[src/rtl/queue_occ_pkg.sv]
// rtl/queue_occ_pkg.sv - shared types, constants and width helper for the queue occupancy tracker
package queue_occ_pkg;

  // Default almost-empty threshold and the distance of almost-full below FIFO_SIZE
  localparam int DEF_AE_LVL    = 4;
  localparam int DEF_AF_MARGIN = 4;

  // Per-channel level flags, all derived from the registered count
  typedef struct packed {
    logic full;
    logic empty;
    logic almost_full;
    logic almost_empty;
    logic last;
  } lvl_flags_t;

  // Count width: one extra bit so a completely full FIFO is representable
  function automatic int calc_cw(input int fifo_size);
    return $clog2(fifo_size) + 1;
  endfunction

endpackage

[src/rtl/queue_occ_ch.sv]
// rtl/queue_occ_ch.sv - single-channel occupancy counter, level flags, peak and error tracking (QUEUE_OCC_ERR_EN enables ovf/udf)
module queue_occ_ch
  import queue_occ_pkg::*;
#(
  parameter int  FIFO_SIZE = 64,
  parameter int  AF_LVL    = FIFO_SIZE - DEF_AF_MARGIN,
  parameter int  AE_LVL    = DEF_AE_LVL,
  localparam int CW        = calc_cw(FIFO_SIZE)
) (
  input  logic          clk,
  input  logic          rst,
  input  logic          fifo_en,
  input  logic          wr_en,
  input  logic          rd_en,
  input  logic          ch_clr,
  input  logic          peak_clr,
  input  logic          err_clr,
  output logic [CW-1:0] count,
  output logic [CW-1:0] peak,
  output lvl_flags_t    flags,
  output logic          ovf,
  output logic          udf
);

  localparam logic [CW-1:0] MAX_CNT = CW'(FIFO_SIZE);
  localparam logic [CW-1:0] AF_CNT  = CW'(AF_LVL);
  localparam logic [CW-1:0] AE_CNT  = CW'(AE_LVL);

  logic          wa;
  logic          ra;
  logic [CW-1:0] count_nxt;

  // Accept decisions; a read on empty is only legal when it consumes a same-cycle write
  always_comb begin
    wa = fifo_en & wr_en & (count < MAX_CNT);
    ra = rd_en & ((count != '0) | wa);
    if (ch_clr) begin
      count_nxt = '0;
    end else begin
      count_nxt = count + CW'(wa) - CW'(ra);
    end
  end

  // Occupancy register
  always_ff @(posedge clk) begin
    if (rst) begin
      count <= '0;
    end else begin
      count <= count_nxt;
    end
  end

  // High-water mark; a clear snaps it to the present occupancy rather than zero
  always_ff @(posedge clk) begin
    if (rst) begin
      peak <= '0;
    end else if (peak_clr) begin
      peak <= count;
    end else if (count_nxt > peak) begin
      peak <= count_nxt;
    end
  end

  // Level flags from the registered count; last also anticipates a read leaving one entry
  always_comb begin
    flags.full         = (count == MAX_CNT);
    flags.empty        = (count == '0);
    flags.almost_full  = (count >= AF_CNT);
    flags.almost_empty = (count <= AE_CNT);
    flags.last         = (count == CW'(1)) | (rd_en & (count == CW'(2)));
  end

`ifdef QUEUE_OCC_ERR_EN
  logic ovf_set;
  logic udf_set;

  // A flush in the same cycle swallows the write, so it is not an overflow
  always_comb begin
    ovf_set = fifo_en & wr_en & ~wa & ~ch_clr;
    udf_set = rd_en & ~ra;
  end

  // Sticky error flags; a new error wins over a same-cycle clear
  always_ff @(posedge clk) begin
    if (rst) begin
      ovf <= 1'b0;
      udf <= 1'b0;
    end else begin
      if (ovf_set) begin
        ovf <= 1'b1;
      end else if (err_clr) begin
        ovf <= 1'b0;
      end
      if (udf_set) begin
        udf <= 1'b1;
      end else if (err_clr) begin
        udf <= 1'b0;
      end
    end
  end
`else
  // Error tracking absent: flags are constant zero and err_clr has no effect
  assign ovf = err_clr & 1'b0;
  assign udf = 1'b0;
`endif

endmodule

[src/rtl/queue_occ_tracker.sv]
// rtl/queue_occ_tracker.sv - NUM_CH independent queue occupancy trackers with packed outputs (QUEUE_OCC_ERR_EN enables ovf/udf)
module queue_occ_tracker
  import queue_occ_pkg::*;
#(
  parameter int  FIFO_SIZE = 64,
  parameter int  NUM_CH    = 4,
  parameter int  AF_LVL    = FIFO_SIZE - DEF_AF_MARGIN,
  parameter int  AE_LVL    = DEF_AE_LVL,
  localparam int CW        = calc_cw(FIFO_SIZE)
) (
  input  logic                 clk,
  input  logic                 rst,
  input  logic [NUM_CH-1:0]    fifo_en,
  input  logic [NUM_CH-1:0]    wr_en,
  input  logic [NUM_CH-1:0]    rd_en,
  input  logic [NUM_CH-1:0]    ch_clr,
  input  logic [NUM_CH-1:0]    peak_clr,
  input  logic [NUM_CH-1:0]    err_clr,
  output logic [NUM_CH*CW-1:0] index,
  output logic [NUM_CH*CW-1:0] peak,
  output logic [NUM_CH-1:0]    last,
  output logic [NUM_CH-1:0]    full,
  output logic [NUM_CH-1:0]    empty,
  output logic [NUM_CH-1:0]    almost_full,
  output logic [NUM_CH-1:0]    almost_empty,
  output logic [NUM_CH-1:0]    ovf,
  output logic [NUM_CH-1:0]    udf
);

  for (genvar n = 0; n < NUM_CH; n++) begin : g_ch
    lvl_flags_t fl;

    queue_occ_ch #(
      .FIFO_SIZE (FIFO_SIZE),
      .AF_LVL    (AF_LVL),
      .AE_LVL    (AE_LVL)
    ) u_ch (
      .clk      (clk),
      .rst      (rst),
      .fifo_en  (fifo_en[n]),
      .wr_en    (wr_en[n]),
      .rd_en    (rd_en[n]),
      .ch_clr   (ch_clr[n]),
      .peak_clr (peak_clr[n]),
      .err_clr  (err_clr[n]),
      .count    (index[n*CW +: CW]),
      .peak     (peak[n*CW +: CW]),
      .flags    (fl),
      .ovf      (ovf[n]),
      .udf      (udf[n])
    );

    assign full[n]         = fl.full;
    assign empty[n]        = fl.empty;
    assign almost_full[n]  = fl.almost_full;
    assign almost_empty[n] = fl.almost_empty;
    assign last[n]         = fl.last;
  end

endmodule
[config.mk]
export PLATFORM = ihp-sg13g2
export DESIGN_NAME = queue_occ_tracker
export DESIGN_NICKNAME = d
export VERILOG_FILES = /design/src/rtl/queue_occ_pkg.sv /design/src/rtl/queue_occ_ch.sv /design/src/rtl/queue_occ_tracker.sv
export SDC_FILE = /design/constraint.sdc
export NUM_CORES = 1
export LEC_CHECK = 0
export BUFFER_PORTS_ARGS = -buffer_cell sg13g2_buf_2
export CORE_MARGIN = 30
export CORE_UTILIZATION = 55
export DETAILED_ROUTE_END_ITERATION = 16
export PLACE_DENSITY_LB_ADDON = 0.12
export SETUP_SLACK_MARGIN = 0.1
export SYNTH_ARGS = -nofsm -noshare
export SYNTH_HDL_FRONTEND = slang
export SYNTH_SLANG_ARGS = --single-unit
[constraint.sdc]
create_clock -name clk -period 2.7 [get_ports clk]
set_input_delay 0.27 -clock clk [delete_from_list [all_inputs] [get_ports clk]]
set_output_delay 0.27 -clock clk [all_outputs]
set_load 0.1 [all_outputs]
# After elaboration in Yosys (flattened, before gate mapping)

Cells that the tools add are included.

Reductions and logical operators: 12
Bitwise operators: 24
$add $sub $neg: 8
Order comparisons: 16
Mux-type cells: 12
Multiply operators: 0
Shift-type cells: 0
Equality and inequality tests: 12
Divide/modulo/power cells: 0

Operator list:

| cell                 | number |
|---|---|
| $mux W7              | 12 |
| $add A7 B1 Y7        | 4 |
| $eq A7 B1 Y1 const B | 4 |
| $eq A7 B2 Y1 const B | 4 |
| $eq A7 B7 Y1 const B | 4 |
| $ge A7 B6 Y1 const B | 4 |
| $gt A7 B7 Y1         | 4 |
| $le A7 B3 Y1 const B | 4 |
| $logic_not A7 Y1     | 4 |
| $lt A7 B7 Y1 const B | 4 |
| $reduce_bool A7 Y1   | 4 |
| $sub A7 B1 Y7        | 4 |
| $and A1 B1 Y1        | 16 |
| $or A1 B1 Y1         | 8 |
| $reduce_bool A2 Y1   | 4 |

Word-level logic and storage cells: 92
Output and inout port bits: 84
Register bits after elaboration: 56
Bits in read-only memories: 0
Memories: 0
Latch bits: 0
Bits in writable memories: 0
Bits of input ports: 26

# Logic depth before layout (Yosys ltp)

Gate-level depths: netlist of run 1.

Word-level depth: 9
Depth in mapped cells: 14
Gate-level depth less buffers: 10

# Cells and area by module

From an unflattened synthesis of run 1, not the netlist that was laid out.

Cells, all modules: 732
Area total of the unflattened synthesis: 9520.9 um2

By module, submodules not included:

| module       | seq. area each (um2) | times used | area each (um2) | cells each |
|---|---|---|---|---|
| queue_occ_ch | 685.8                | 4          | 2380.2          | 183 |

# Worst setup path after synthesis of run 1

Ideal clock, no wire load.

Path kind: register to register
Start point: reg g_ch[2].u_ch.count[1]
End point: reg g_ch[2].u_ch.peak[4]
Setup slack: 0.282 ns
Stages on the path, launching flop included: 13
Path buffers: 2
Required time: 2.578 ns
Arrival: 2.296 ns
Clock period less this slack: 2.418 ns
Setup time: 0.122 ns
Cells stage by stage: dfrbpq_1 -> buf_4 -> nor4_2 -> and2_1 -> nor4_1 -> o21ai_1 -> nand4_1 -> a221oi_1 -> o21ai_1 -> nand3_1 -> nor2b_1 -> buf_2 -> mux2_1

Word-level cells in the longest chain between the ends: 8
Elaborated cells on any way between the ends: 12
Classes of those cells: add/sub: 2; order compare: 2; mux: 3; bitwise: 3; reduce/logical: 2

Ends and longest elaborated chain:

| element                                                               | RTL line           | RTL |
|---|---|---|
| start: declaration                                                    | queue_occ_ch.sv:18 | `output logic [CW-1:0] count,` |
| start signal: assignment                                              | queue_occ_ch.sv:49 | `count <= count_nxt;` |
| parallel branches: the longest is 4 deep, another holds $lt A7 B7 Y1  | n/a                |  |
| $sub A7 B1 Y7 *                                                       | queue_occ_ch.sv:40 | `count_nxt = count + CW'(wa) - CW'(ra);` |
| $mux W7 *                                                             | queue_occ_ch.sv:37 | `if (ch_clr) begin` |
| $gt A7 B7 Y1 / $mux W7 (equally long branches)                        | queue_occ_ch.sv:59 | `end else if (count_nxt > peak) begin` |
| $reduce_bool A2 Y1 (no source line) / $mux W7 (equally long branches) | n/a                |  |
| end signal: assignment                                                | queue_occ_ch.sv:58 | `peak <= count;` |
| end signal: assignment                                                | queue_occ_ch.sv:60 | `peak <= count_nxt;` |
| end: declaration                                                      | queue_occ_ch.sv:19 | `output logic [CW-1:0] peak,` |

Every way passes the cells marked *. The select of a mux whose other input is x is not followed.
A chain may end at the register's enable or synchronous reset.

# Worst setup path after layout of run 1

Start point: reg g_ch[2].u_ch.count[6]
End point: reg g_ch[2].u_ch.peak[5]

The elaborated chain is that of the path after synthesis.

==> summary.txt, run 1 <==
Status: complete, no violations
Power Internal: 1.43 mW
Worst-margin pin slew: 0.427 ns
R2R Setup Slk: 0.30 ns
Static Leak: 425 nW
Tapcell count: 0
Setup TNS: 0 ns
Tot GR Track Use: 7.80%
Hold_sp: ch_clr[3]
Worst r2r dst: g_ch[2].u_ch.peak[5]$_SDFFE_PP0P_
Sequential share of the synthesized area: 29.8%
Via Count: 5,401
RSZ-0062 raised after global routing: no
Crit Path Max Fanout: 8
DR WL Metal3: 9.51 mm
Switching power: 0.559 mW
R2R Path Start: g_ch[2].u_ch.count[6]$_SDFF_PP0_
Worst Setup End Kind: flop
Critical Path, Cell by Cell: buf_1 > nand3b_1 > buf_1 > nor4_1 > a21oi_1 > nand3_1 > o21ai_1 > a221oi_1 > o21ai_1 > nand3_1 > nor2b_1 > mux2_1
CP Class: flop to flop
DIE WIDTH: 189 um
Synth Instances: 715
Post-route ant nets: 0
Clock buffer count from CTS: 9
Cts hold-fix bufs: 0
Clock root buffer: buf_4
Max incr delay on CP: 0.35 ns
Startpoint Class: flop
DRC violations left: 0
HP Class: input port to flop
CTS resizes: 0
Clk sinks: 56
Rows: 34
Wl on Metal2: 11.0 mm
Max Clk Rate: 0.417 GHz
Post-CTS Setup Inserts: 0
Crit path arrival time: 2.52 ns
Share of layout cells above drive strength 1: 14.9%
Antenna cells: 0
Final Setup Violations: 0
Latest clock arrival within the worst-skew pair: 0.24 ns
Sequential power share: 59.4%
Share of the synthesized area in the top cell type: 29.8%
Hold Crit Endpoint: g_ch[3].u_ch.count[0]$_SDFF_PP0_
Main area contributors after synthesis: dfrbpq_1, nor2_1, a21oi_1
Hold_ws: 0.166 ns
Syn. warnings: 1
CTS tree: done
Die area: 35,900 um^2
FF-to-FF path depth: 12
Chip Height: 189 um
Metal4 WL: 734 um
P per Cell Area: 193 nW/um^2
Post-Syn Area per Cell: 12.9 um^2
Final hold vios: 0
Fin crit share: 88.9%
Post-Route WL: 21.2 mm
Clk slew on worst S/H paths: 0.06 ns
Pin count of the biggest net entering global routing: 9
Worst EP required: 2.82 ns
Placement Cell Area: 10,200 um^2
Final Skew: 0.00956 ns
Total core area: 16,600 um^2
Slew headroom: 83.0%
Routed vias/inst: 6.29
Max cap viols: 0
Initial antenna violation count: 0
Routed len/inst: 24.7 um
Most common cell after layout, fill and taps aside: buf_2
Iteration-0 DRC Markers: 283
Max-fanout violation count: 0
Design Area, Final: 10,300 um^2
Sw Ratio: 28.1%
Vias in the first global route: 5,358
Total power: 1.98 mW
Hold path depth: 2
Min Tclk post-route: 2.40 ns
Initial Util: 55.6%
H-tree Lvls: 3
Comb pwr share: 25.3%
Area grow syn2layout: 11.6%
DP HPWL: 17.3 mm
Clock Path Buffers: 2
Drt pass-1 iters: 4
Clock share of power: 15.4%
Ports: 110
Worst vdd ir: 0.00259 V
Total grt overflow: 0
Fill cell count: 974
Final Max Slew Viols: 0
Top Family by Delay on Critical Path: simple AND/OR/NAND/NOR gates
Worst Path Buf+Inv: 2
FF+latch count, synth: 56
Final RePlAce weighted congestion: 0.537
IO Port Bufs: 97
First-pass GRT wire length: 33.7 mm
Commonest cells after routing, fill and taps aside: buf_2, nor2_1, dfrbpq_1, tiehi, a21oi_1
Worst path slowest cell: nor2b_1
Cell area after synthesis: 9220 um^2
Synth unique cells: 43
Largest area contributor in the netlist: dfrbpq_1
Nets: 887
sequential cells by signal, summed over array words and instances, names as in the netlist:
register,flops
g_ch.u_ch.count,28
g_ch.u_ch.peak,28
power groups by stage:
stage          clock network (mW)  logic [mW]  registers [mW]
5_1_grt                     0.343       0.538            1.18
4_1_cts                     0.317       0.498            1.18
3_5_place_dp                    0       0.496            1.19
3_3_place_gp                    0       0.488            1.19
2_1_floorplan                   0       0.324            1.28
6_report                    0.305       0.502            1.18
logic make-up after synthesis:
kind of cell,after synthesis,synth area share [%]
other,2,0.157
AND/OR/NAND/NOR,368,37.7
AO/OA/AOI/OAI,152,17.3
multiplexers,18,3.56
XOR/XNOR,8,1.26
flip-flops,56,29.8
buffers and inverters,111,10.3
synth_stat cells:
master / count
a21o_1: 13
a21oi_1: 53
a21oi_2: 1
a221oi_1: 25
a22oi_1: 13
and2_1: 24
and3_1: 8
and4_1: 9
and4_2: 1
buf_1: 42
buf_16: 1
buf_2: 11
buf_4: 11
buf_8: 5
dfrbpq_1: 56
inv_1: 40
inv_2: 1
mux2_1: 17
mux2_2: 1
nand2_1: 40
nand2_2: 2
nand2b_1: 23
nand2b_2: 1
nand3_1: 33
nand3b_1: 12
nand4_1: 9
nor2_1: 93
nor2_2: 2
nor2b_1: 24
nor3_1: 31
nor3_2: 4
nor4_1: 17
nor4_2: 6
o21ai_1: 47
or2_1: 10
or2_2: 2
or3_1: 8
or4_1: 8
or4_2: 1
tiehi: 1
tielo: 1
xnor2_1: 7
xor2_1: 1
how the worst max path moves through the flow:
stage,slack (ns),endpoint,from,cells after the start
2_1_floorplan,0.28,g_ch[2].u_ch.peak[4]$_SDFFE_PP0P_,g_ch[2].u_ch.count[1]$_SDFF_PP0_,12
3_3_place_gp,0.43,g_ch[0].u_ch.peak[0]$_SDFFE_PP0P_,g_ch[0].u_ch.count[5]$_SDFF_PP0_,11
3_5_place_dp,0.36,g_ch[0].u_ch.peak[0]$_SDFFE_PP0P_,g_ch[0].u_ch.count[5]$_SDFF_PP0_,11
4_1_cts,0.34,g_ch[2].u_ch.peak[5]$_SDFFE_PP0P_,g_ch[2].u_ch.count[6]$_SDFF_PP0_,11
5_1_grt,0.13,g_ch[2].u_ch.peak[5]$_SDFFE_PP0P_,g_ch[2].u_ch.count[6]$_SDFF_PP0_,12
6_report,0.30,g_ch[2].u_ch.peak[5]$_SDFFE_PP0P_,g_ch[2].u_ch.count[6]$_SDFF_PP0_,12
metal layers:
layer	global-route usage, %	up-vias	part of all wire (%)
Metal3	12.2	147	45
Metal4	0.111	4	3.5
Metal1	-	2760	-
Metal5	0	-	0.061
Metal2	19.7	2490	52
area by class of cell:
| cell class | count | area (um^2) | area share [%] |
|---|---|---|---|
| multi-input cells | 546 | 5510 | 53.6 |
| clock buffers | 9 | 131 | 1.27 |
| flip-flops and latches | 56 | 2740 | 26.7 |
| repair buffers | 143 | 1210 | 11.8 |
| inverters | 41 | 225 | 2.19 |
| tie cells | 64 | 464 | 4.52 |
per-stage QoR:
step	worst slack [ns]	cells	utilization (%)
after floorplan	0.282	777	-
after global routing	0.127	859	62.0
after CTS	0.337	859	62.0
after global placement	0.427	850	61.2
after detailed placement	0.361	850	61.2
final	0.299	859	62.0
No activity file was read; power rests on OpenSTA's default activity.
==> inputs of run 2 (changes only) <==
Settings changed: PLACE_DENSITY set to 0.82, PLACE_DENSITY_LB_ADDON 0.12 to unset.
==> run 2 against run 1 <==
  * Final area increased by 0.30%
  * Highest routed layer unchanged
  * Critical path depth decreased by 2
  * Maximum frequency increased by 6.3%
  * Non-clock buffer count increased by 4
  * Final cell count increased by 0.47%
  * Register-to-register slack improved by 0.14 ns
  * Critical path type unchanged
  * Clock-buffer cell count unchanged
  * Hold slack improved by 0.0023 ns
  * Via count increased by 3.3%
  * Setup slack improved by 0.14 ns
  * Flip-flop and latch count unchanged
  * Routed wire length increased by 2.8%
==> summary.txt, run 2 (synthesis gave the netlist of run 1 again) <==
Util after Layout: 62.2% (was 62.0%)
Routed vias/inst: 6.47 (was 6.29)
Fill cell count: 958 (was 974)
CTS tree: done (unchanged)
Hold_ws: 0.169 ns (was 0.166 ns)
Min Tclk post-route: 2.26 ns (was 2.40 ns)
Setup WS pre-CTS: 0.346 ns (was 0.361 ns)
Slew headroom: 82.8% (was 83.0%)
Share of layout cells above drive strength 1: 14.9% (about the same)
IO Port Bufs: 97 (unchanged)
Routed len/inst: 25.3 um (was 24.7 um)
Final Skew: 0.00601 ns (was 0.00956 ns)
Clock buffer count from CTS: 9 (unchanged)
P per Cell Area: 193 nW/um^2 (about the same)
Setup TNS: 0 ns (unchanged)
Vias in the first global route: 5,243 (was 5,358)
DIE WIDTH: 189 um (unchanged)
Area grow syn2layout: 11.9% (was 11.6%)
Final worst slack: 0.441 ns (was 0.299 ns)
Final hold vios: 0 (unchanged)
Total core area: 16,600 um^2 (unchanged)
Critical Path, Cell by Cell: buf_1 > nor2_1 > a221oi_1 > nor2_1 > o21ai_1 > a21oi_1 > o21ai_1 > a21oi_1 > o21ai_1 > mux2_1 (was buf_1 > nand3b_1 > buf_1 > nor4_1 > a21oi_1 > nand3_1 > o21ai_1 > a221oi_1 > o21ai_1 > nand3_1 > nor2b_1 > mux2_1)
Total power: 1.99 mW (was 1.98 mW)
Metal4 WL: 1.12 mm (was 734 um)
Ports: 110 (unchanged)
R2R Setup Slk: 0.44 ns (was 0.30 ns)
Crit path arrival time: 2.38 ns (was 2.52 ns)
Drt pass-1 iters: 5 (was 4)
Post-route ant nets: 0 (unchanged)
Via Count: 5,580 (was 5,401)
Final Setup Violations: 0 (unchanged)
Post-Route WL: 21.8 mm (was 21.2 mm)
Antenna cells: 0 (unchanged)
Max cap viols: 0 (unchanged)
CP Class: flop to flop (unchanged)
Worst r2r dst: g_ch[3].u_ch.peak[1]$_SDFFE_PP0P_ (was g_ch[2].u_ch.peak[5]$_SDFFE_PP0P_)
CP startpoint: g_ch[3].u_ch.count[2]$_SDFF_PP0_ (was g_ch[2].u_ch.count[6]$_SDFF_PP0_)
Timing endpoint of the critical path: g_ch[3].u_ch.peak[1]$_SDFFE_PP0P_ (was g_ch[2].u_ch.peak[5]$_SDFFE_PP0P_)
Initial antenna violation count: 0 (unchanged)
Cts hold-fix bufs: 0 (unchanged)
Worst EP required: 2.82 ns (about the same)
Initial Util: 55.6% (unchanged)
Fin crit share: 83.7% (was 88.9%)
HP Class: input port to flop (unchanged)
Total grt overflow: 0 (unchanged)
Clk sinks: 56 (unchanged)
Tot GR Track Use: 7.93% (was 7.80%)
RSZ-0062 raised after global routing: no (unchanged)
Most common cell after layout, fill and taps aside: buf_2 (unchanged)
Largest registers: g_ch.u_ch.count: 28 flops, g_ch.u_ch.peak: 28 flops (unchanged)
Status: complete, no violations (unchanged)
Worst-margin pin slew: 0.431 ns (was 0.427 ns)
CTS resizes: 0 (unchanged)
DR WL Metal3: 9.38 mm (was 9.51 mm)
Worst Path Buf+Inv: 1 (was 2)
First-pass GRT wire length: 34.0 mm (was 33.7 mm)
R2R Path Start: g_ch[3].u_ch.count[2]$_SDFF_PP0_ (was g_ch[2].u_ch.count[6]$_SDFF_PP0_)
Clock root buffer: buf_4 (unchanged)
Worst Setup End Kind: flop (unchanged)
Tapcell count: 0 (unchanged)
H-tree Lvls: 3 (unchanged)
Most Frequent Cell on Critical Path: o21ai_1
Crit Path Max Fanout: 8 (unchanged)
Rows: 34 (unchanged)
FF-to-FF path depth: 10 (was 12)
Max Clk Rate: 0.443 GHz (was 0.417 GHz)
Worst path slowest cell: o21ai_1 (was nor2b_1)
Top Family by Delay on Critical Path: compound AO/OA/AOI/OAI gates (was simple AND/OR/NAND/NOR gates)
DP HPWL: 17.8 mm (was 17.3 mm)
Latest clock arrival within the worst-skew pair: 0.24 ns (about the same)
Static Leak: 428 nW (was 425 nW)
Post-CTS Setup Inserts: 0 (unchanged)
DRC violations left: 0 (unchanged)
Clk slew on worst S/H paths: 0.05 ns (was 0.06 ns)
Iteration-0 DRC Markers: 446 (was 283)
Max incr delay on CP: 0.37 ns (was 0.35 ns)
Worst vdd ir: 0.00243 V (was 0.00259 V)
Commonest cells after routing, fill and taps aside: buf_2, nor2_1, dfrbpq_1, tiehi, a21oi_1 (unchanged)
Chip Height: 189 um (unchanged)
Max-fanout violation count: 0 (unchanged)
Wl on Metal2: 11.3 mm (was 11.0 mm)
Clock Path Buffers: 2 (unchanged)
Final Max Slew Viols: 0 (unchanged)
Pin count of the biggest net entering global routing: 9 (unchanged)
Startpoint Class: flop (unchanged)
Top layer in use: Metal5 (unchanged)
Final RePlAce weighted congestion: 0.540 (was 0.537)
CP Depth: 10 (was 12)
Nets: 891 (was 887)
Die area: 35,900 um^2 (unchanged)
[run 2: cell count changes in the layout (fill, tap and decap cells not counted)]
cell   delta
buf_1     +3
buf_2     +1
[run 2: per-stage QoR]
stage / cell area (um^2) / instances
after floorplan: 9670 / 777
after global placement: 10200 / 851
after detailed placement: 10200 / 851
after CTS: 10300 / 860
after global routing: 10300 / 863
final: 10300 / 863
[run 2: worst min-delay path by stage]
stage | startpoint | to | slack, ns | cells after the start
global route | ch_clr[3] | g_ch[3].u_ch.count[0]$_SDFF_PP0_ | 0.15 | 2
detailed placement | g_ch[1].u_ch.peak[0]$_SDFFE_PP0P_ | g_ch[1].u_ch.peak[0]$_SDFFE_PP0P_ | 0.32 | 2
finish | ch_clr[3] | g_ch[3].u_ch.count[0]$_SDFF_PP0_ | 0.17 | 2
floorplan | ch_clr[0] | g_ch[0].u_ch.count[1]$_SDFF_PP0_ | 0.40 | 2
global placement | g_ch[1].u_ch.peak[0]$_SDFFE_PP0P_ | g_ch[1].u_ch.peak[0]$_SDFFE_PP0P_ | 0.32 | 2
CTS | ch_clr[3] | g_ch[3].u_ch.count[0]$_SDFF_PP0_ | 0.15 | 2
[run 2: power by group]
group	switching, mW	internal (mW)
Clock	0.183	0.123
Sequential	0.0254	1.15
Combinational	0.355	0.153
[run 2: layout make-up]
cell class	count	area [um^2]	area share, %
sequential	56	2740	26.6
timing repair buffer	147	1240	12.1
inverter	41	225	2.18
multi-input combinational	546	5510	53.4
clock buffer	9	131	1.27
tie	64	464	4.50
[run 2: per-layer routing]
metal   up-vias  track usage (%)
Metal3      243             11.8
Metal4        3            0.221
Metal5        -                0
Metal2     2565             20.7
Metal1     2769                -
==> inputs of run 3 (changes only) <==
Settings changed: ABC_AREA set to 1, CORE_UTILIZATION 55 to 51, PLACE_DENSITY 0.82 to 0.81.
Clock period 2.7 ns to 1.9 ns, I/O delays scaled along.
==> run 3 against run 2 <==
  * The flow now finishes with violations (negative setup slack)
  * Maximum frequency increased by 15%
  * Final cell count increased by 15%
  * Routed wire length decreased by 3.7%
  * Setup slack got worse by 0.50 ns
  * Area after synthesis decreased by 12%
  * Critical path depth increased by 12
  * Hold slack improved by 0.0090 ns
  * Die area decreased by 3.3%
  * Largest power group is now combinational logic
  * Combinational power increased to 8.5 times the previous value
  * Global-route usage decreased by 0.20 points
==> summary.txt, run 3 <==
Total grt overflow: 0 (unchanged)
Multi-input logic area: 4840 um^2 (was 5510 um^2)
Clk slew on worst S/H paths: 0.05 ns (about the same)
Largest area contributor in the netlist: dfrbpq_1 (unchanged)
H-tree Lvls: 3 (unchanged)
Util after Layout: 68.7% (was 62.2%)
Clock buffer count from CTS: 9 (unchanged)
Area grow syn2layout: 32.3% (was 11.9%)
Commonest cells after routing, fill and taps aside: buf_1, nand2_1, buf_2 (was buf_2, nor2_1, dfrbpq_1, tiehi, a21oi_1)
Dominant synthesized flop cell: dfrbpq_1 (unchanged)
Hold_ws: 0.178 ns (was 0.169 ns)
CTS tree: done (unchanged)
Final RePlAce weighted congestion: 0.523 (was 0.540)
Cell area after synthesis: 8140 um^2 (was 9220 um^2)
First-pass GRT wire length: 31.4 mm (was 34.0 mm)
Ports: 110 (unchanged)
Synth unique cells: 32 (was 43)
Antenna cells: 0 (unchanged)
Most common cell in the netlist: nand2_1 (was nor2_1)
Max-fanout violation count: 0 (unchanged)
Wl on Metal2: 11.8 mm (was 11.3 mm)
Tapcell count: 0 (unchanged)
Cts hold-fix bufs: 0 (unchanged)
Synth top cells by count: nand2_1, nor2_1, inv_1, nand3_1, dfrbpq_1 (was nor2_1, dfrbpq_1, a21oi_1, o21ai_1, buf_1)
Metal4 WL: 1.21 mm (was 1.12 mm)
HP Class: input port to flop (unchanged)
Share of layout cells above drive strength 1: 25.6% (was 14.9%)
Worst vdd ir: 0.0117 V (was 0.00243 V)
Largest registers: g_ch.u_ch.count: 28 flops, g_ch.u_ch.peak: 28 flops (unchanged)
Max cap viols: 0 (unchanged)
DIE WIDTH: 186 um (was 189 um)
Post-Syn Area per Cell: 11.4 um^2 (was 12.9 um^2)
Fin crit share: 103% (was 83.7%)
Drt pass-1 iters: 4 (was 5)
CP Class: flop to flop (unchanged)
DRC violations left: 0 (unchanged)
Latest clock arrival within the worst-skew pair: 0.24 ns (about the same)
Startpoint Class: flop (unchanged)
Static Leak: 355 nW (was 428 nW)
Routed vias/inst: 5.38 (was 6.47)
Reg area: 2790 um^2 (was 2740 um^2)
Clock root buffer: buf_4 (unchanged)
Initial Util: 51.9% (was 55.6%)
Failing checks: negative setup slack
Slew headroom: 90.8% (was 82.8%)
Routed len/inst: 21.2 um (was 25.3 um)
Final Setup Violations: 9 (was 0)
Crit Path Max Fanout: 7 (was 8)
Share of the synthesized area in the top cell type: 33.7% (was 29.8%)
Post-Route WL: 21.0 mm (was 21.8 mm)
Worst EP required: 2.02 ns (was 2.82 ns)
Worst Setup End Kind: flop (unchanged)
P per Cell Area: 644 nW/um^2 (was 193 nW/um^2)
Syn. warnings: 1 (unchanged)
Sequential share of the synthesized area: 33.7% (was 29.8%)
Tot GR Track Use: 7.73% (was 7.93%)
Worst-margin pin slew: 0.231 ns (was 0.431 ns)
Iteration-0 DRC Markers: 357 (was 446)
DR WL Metal3: 8.01 mm (was 9.38 mm)
Most common cell after layout, fill and taps aside: buf_1 (was buf_2)
Placed cells: 904 (was 851)
Post-route ant nets: 0 (unchanged)
Crit path arrival time: 2.08 ns (was 2.38 ns)
Pin count of the biggest net entering global routing: 9 (unchanged)
Min Tclk post-route: 1.96 ns (was 2.26 ns)
Final worst slack: -0.0613 ns (was 0.441 ns)
Via Count: 5,343 (was 5,580)
Nets: 1,015 (was 891)
Rows: 33 (was 34)
Total core area: 15,700 um^2 (was 16,600 um^2)
Status: finished with violations (was complete, no violations)
Main area contributors after synthesis: dfrbpq_1, nand2_1, nor2_1 (was dfrbpq_1, nor2_1, a21oi_1)
Setup TNS: -0.361 ns (was 0 ns)
IO Port Bufs: 97 (unchanged)
Die area: 34,700 um^2 (was 35,900 um^2)
Clk sinks: 56 (unchanged)
Clock Path Buffers: 2 (unchanged)
Fill cell count: 866 (was 958)
Finished Layout Cells: 993 (was 863)
Final Max Slew Viols: 0 (unchanged)
Final Skew: 0.0134 ns (was 0.00601 ns)
FF+latch count, synth: 56 (unchanged)
Max Clk Rate: 0.510 GHz (was 0.443 GHz)
Initial antenna violation count: 0 (unchanged)
Chip Height: 186 um (was 189 um)
Vias in the first global route: 4,974 (was 5,243)
Synth Instances: 712 (was 715)
RSZ-0062 raised after global routing: yes (was no)
Final hold vios: 0 (unchanged)
DP HPWL: 16.0 mm (was 17.8 mm)
## run 3: cell types whose count changed after synthesis, sizes merged, moves of 20 or more
cell and change:
nand2 +139, inv +47, nand3 +43, buf -35, o21ai -26, a221oi -24, and2 -24, nor4 -20
## run 3: power by group
part | internal (mW) | total [mW] | switching, mW
clock network | 0.211 | 0.484 | 0.273
registers | 2.00 | 2.15 | 0.144
logic | 1.40 | 4.31 | 2.91
## run 3: what timing repair did
item,in CTS,in global routing
endpoints found under the hold margin,0,0
gates resized for setup,21,51
setup endpoints to repair,28,28
pin swaps,30,38
setup buffers,43,31
## run 3: critical path, cell delays in order, from the launching register on
cell and delay (ns):
dfrbpq_2 0.20, nor2_2 0.08, nand2_2 0.06, nor2_2 0.06
nand3_1 0.11, buf_2 0.11, nand3_1 0.06, nand2_2 0.07
buf_1 0.08, nand2_1 0.04, nand2b_1 0.07, nand3_1 0.09
nand2_1 0.07, nand2_1 0.05, nand2_2 0.06, nand2_2 0.04
nand3_1 0.08, nand3_1 0.05, nand2_1 0.07, nand2_2 0.08
nand2_2 0.15, nand2_2 0.05, nor2b_2 0.11
## run 3: area by class of cell
type	instances	share of cell area [%]
flip-flops and latches	56	25.9
inverters	88	4.46
tie cells	64	4.31
clock buffers	15	1.62
repair buffers	239	18.7
multi-input cells	531	45.0
## run 3: worst paths after layout
check	from	end	slack (ns)	cells after the start
max	g_ch[2].u_ch.count[5]$_SDFF_PP0_	g_ch[2].u_ch.peak[5]$_SDFFE_PP0P_	-0.06	22
min	ch_clr[2]	g_ch[2].u_ch.count[2]$_SDFF_PP0_	0.18	4
max reg2reg	g_ch[2].u_ch.count[5]$_SDFF_PP0_	g_ch[2].u_ch.peak[5]$_SDFFE_PP0P_	-0.06	22
min reg2reg	g_ch[0].u_ch.peak[6]$_SDFFE_PP0P_	g_ch[0].u_ch.peak[6]$_SDFFE_PP0P_	0.34	2
## run 3: cells by family after synthesis
group / count (synthesis) / share of synthesized area, %
compound gates: 79 / 9.20
xor+xnor: 11 / 1.96
buf+inv: 123 / 10.4
flops: 56 / 33.7
other cells: 2 / 0.178
simple gates: 441 / 44.5
## run 3: routing by layer
| metal | vias to the layer above | share of wire [%] | track usage (%) |
|---|---|---|---|
| Metal1 | 2786 | - | - |
| Metal2 | 2342 | 56 | 21.1 |
| Metal3 | 215 | 38 | 10.8 |
| Metal4 | 0 | 5.8 | 0.181 |
| Metal5 | - | 0 | 0 |
## run 3: through the flow
step	setup slack [ns]	instance area, um^2	power, mW
2_1_floorplan	-0.480	8760	5.11
6_report	-0.0613	10800	6.94
3_3_place_gp	0.0719	9730	5.77
3_5_place_dp	-0.0276	9730	5.86
5_1_grt	-0.253	10800	7.34
4_1_cts	0.0395	10300	6.59
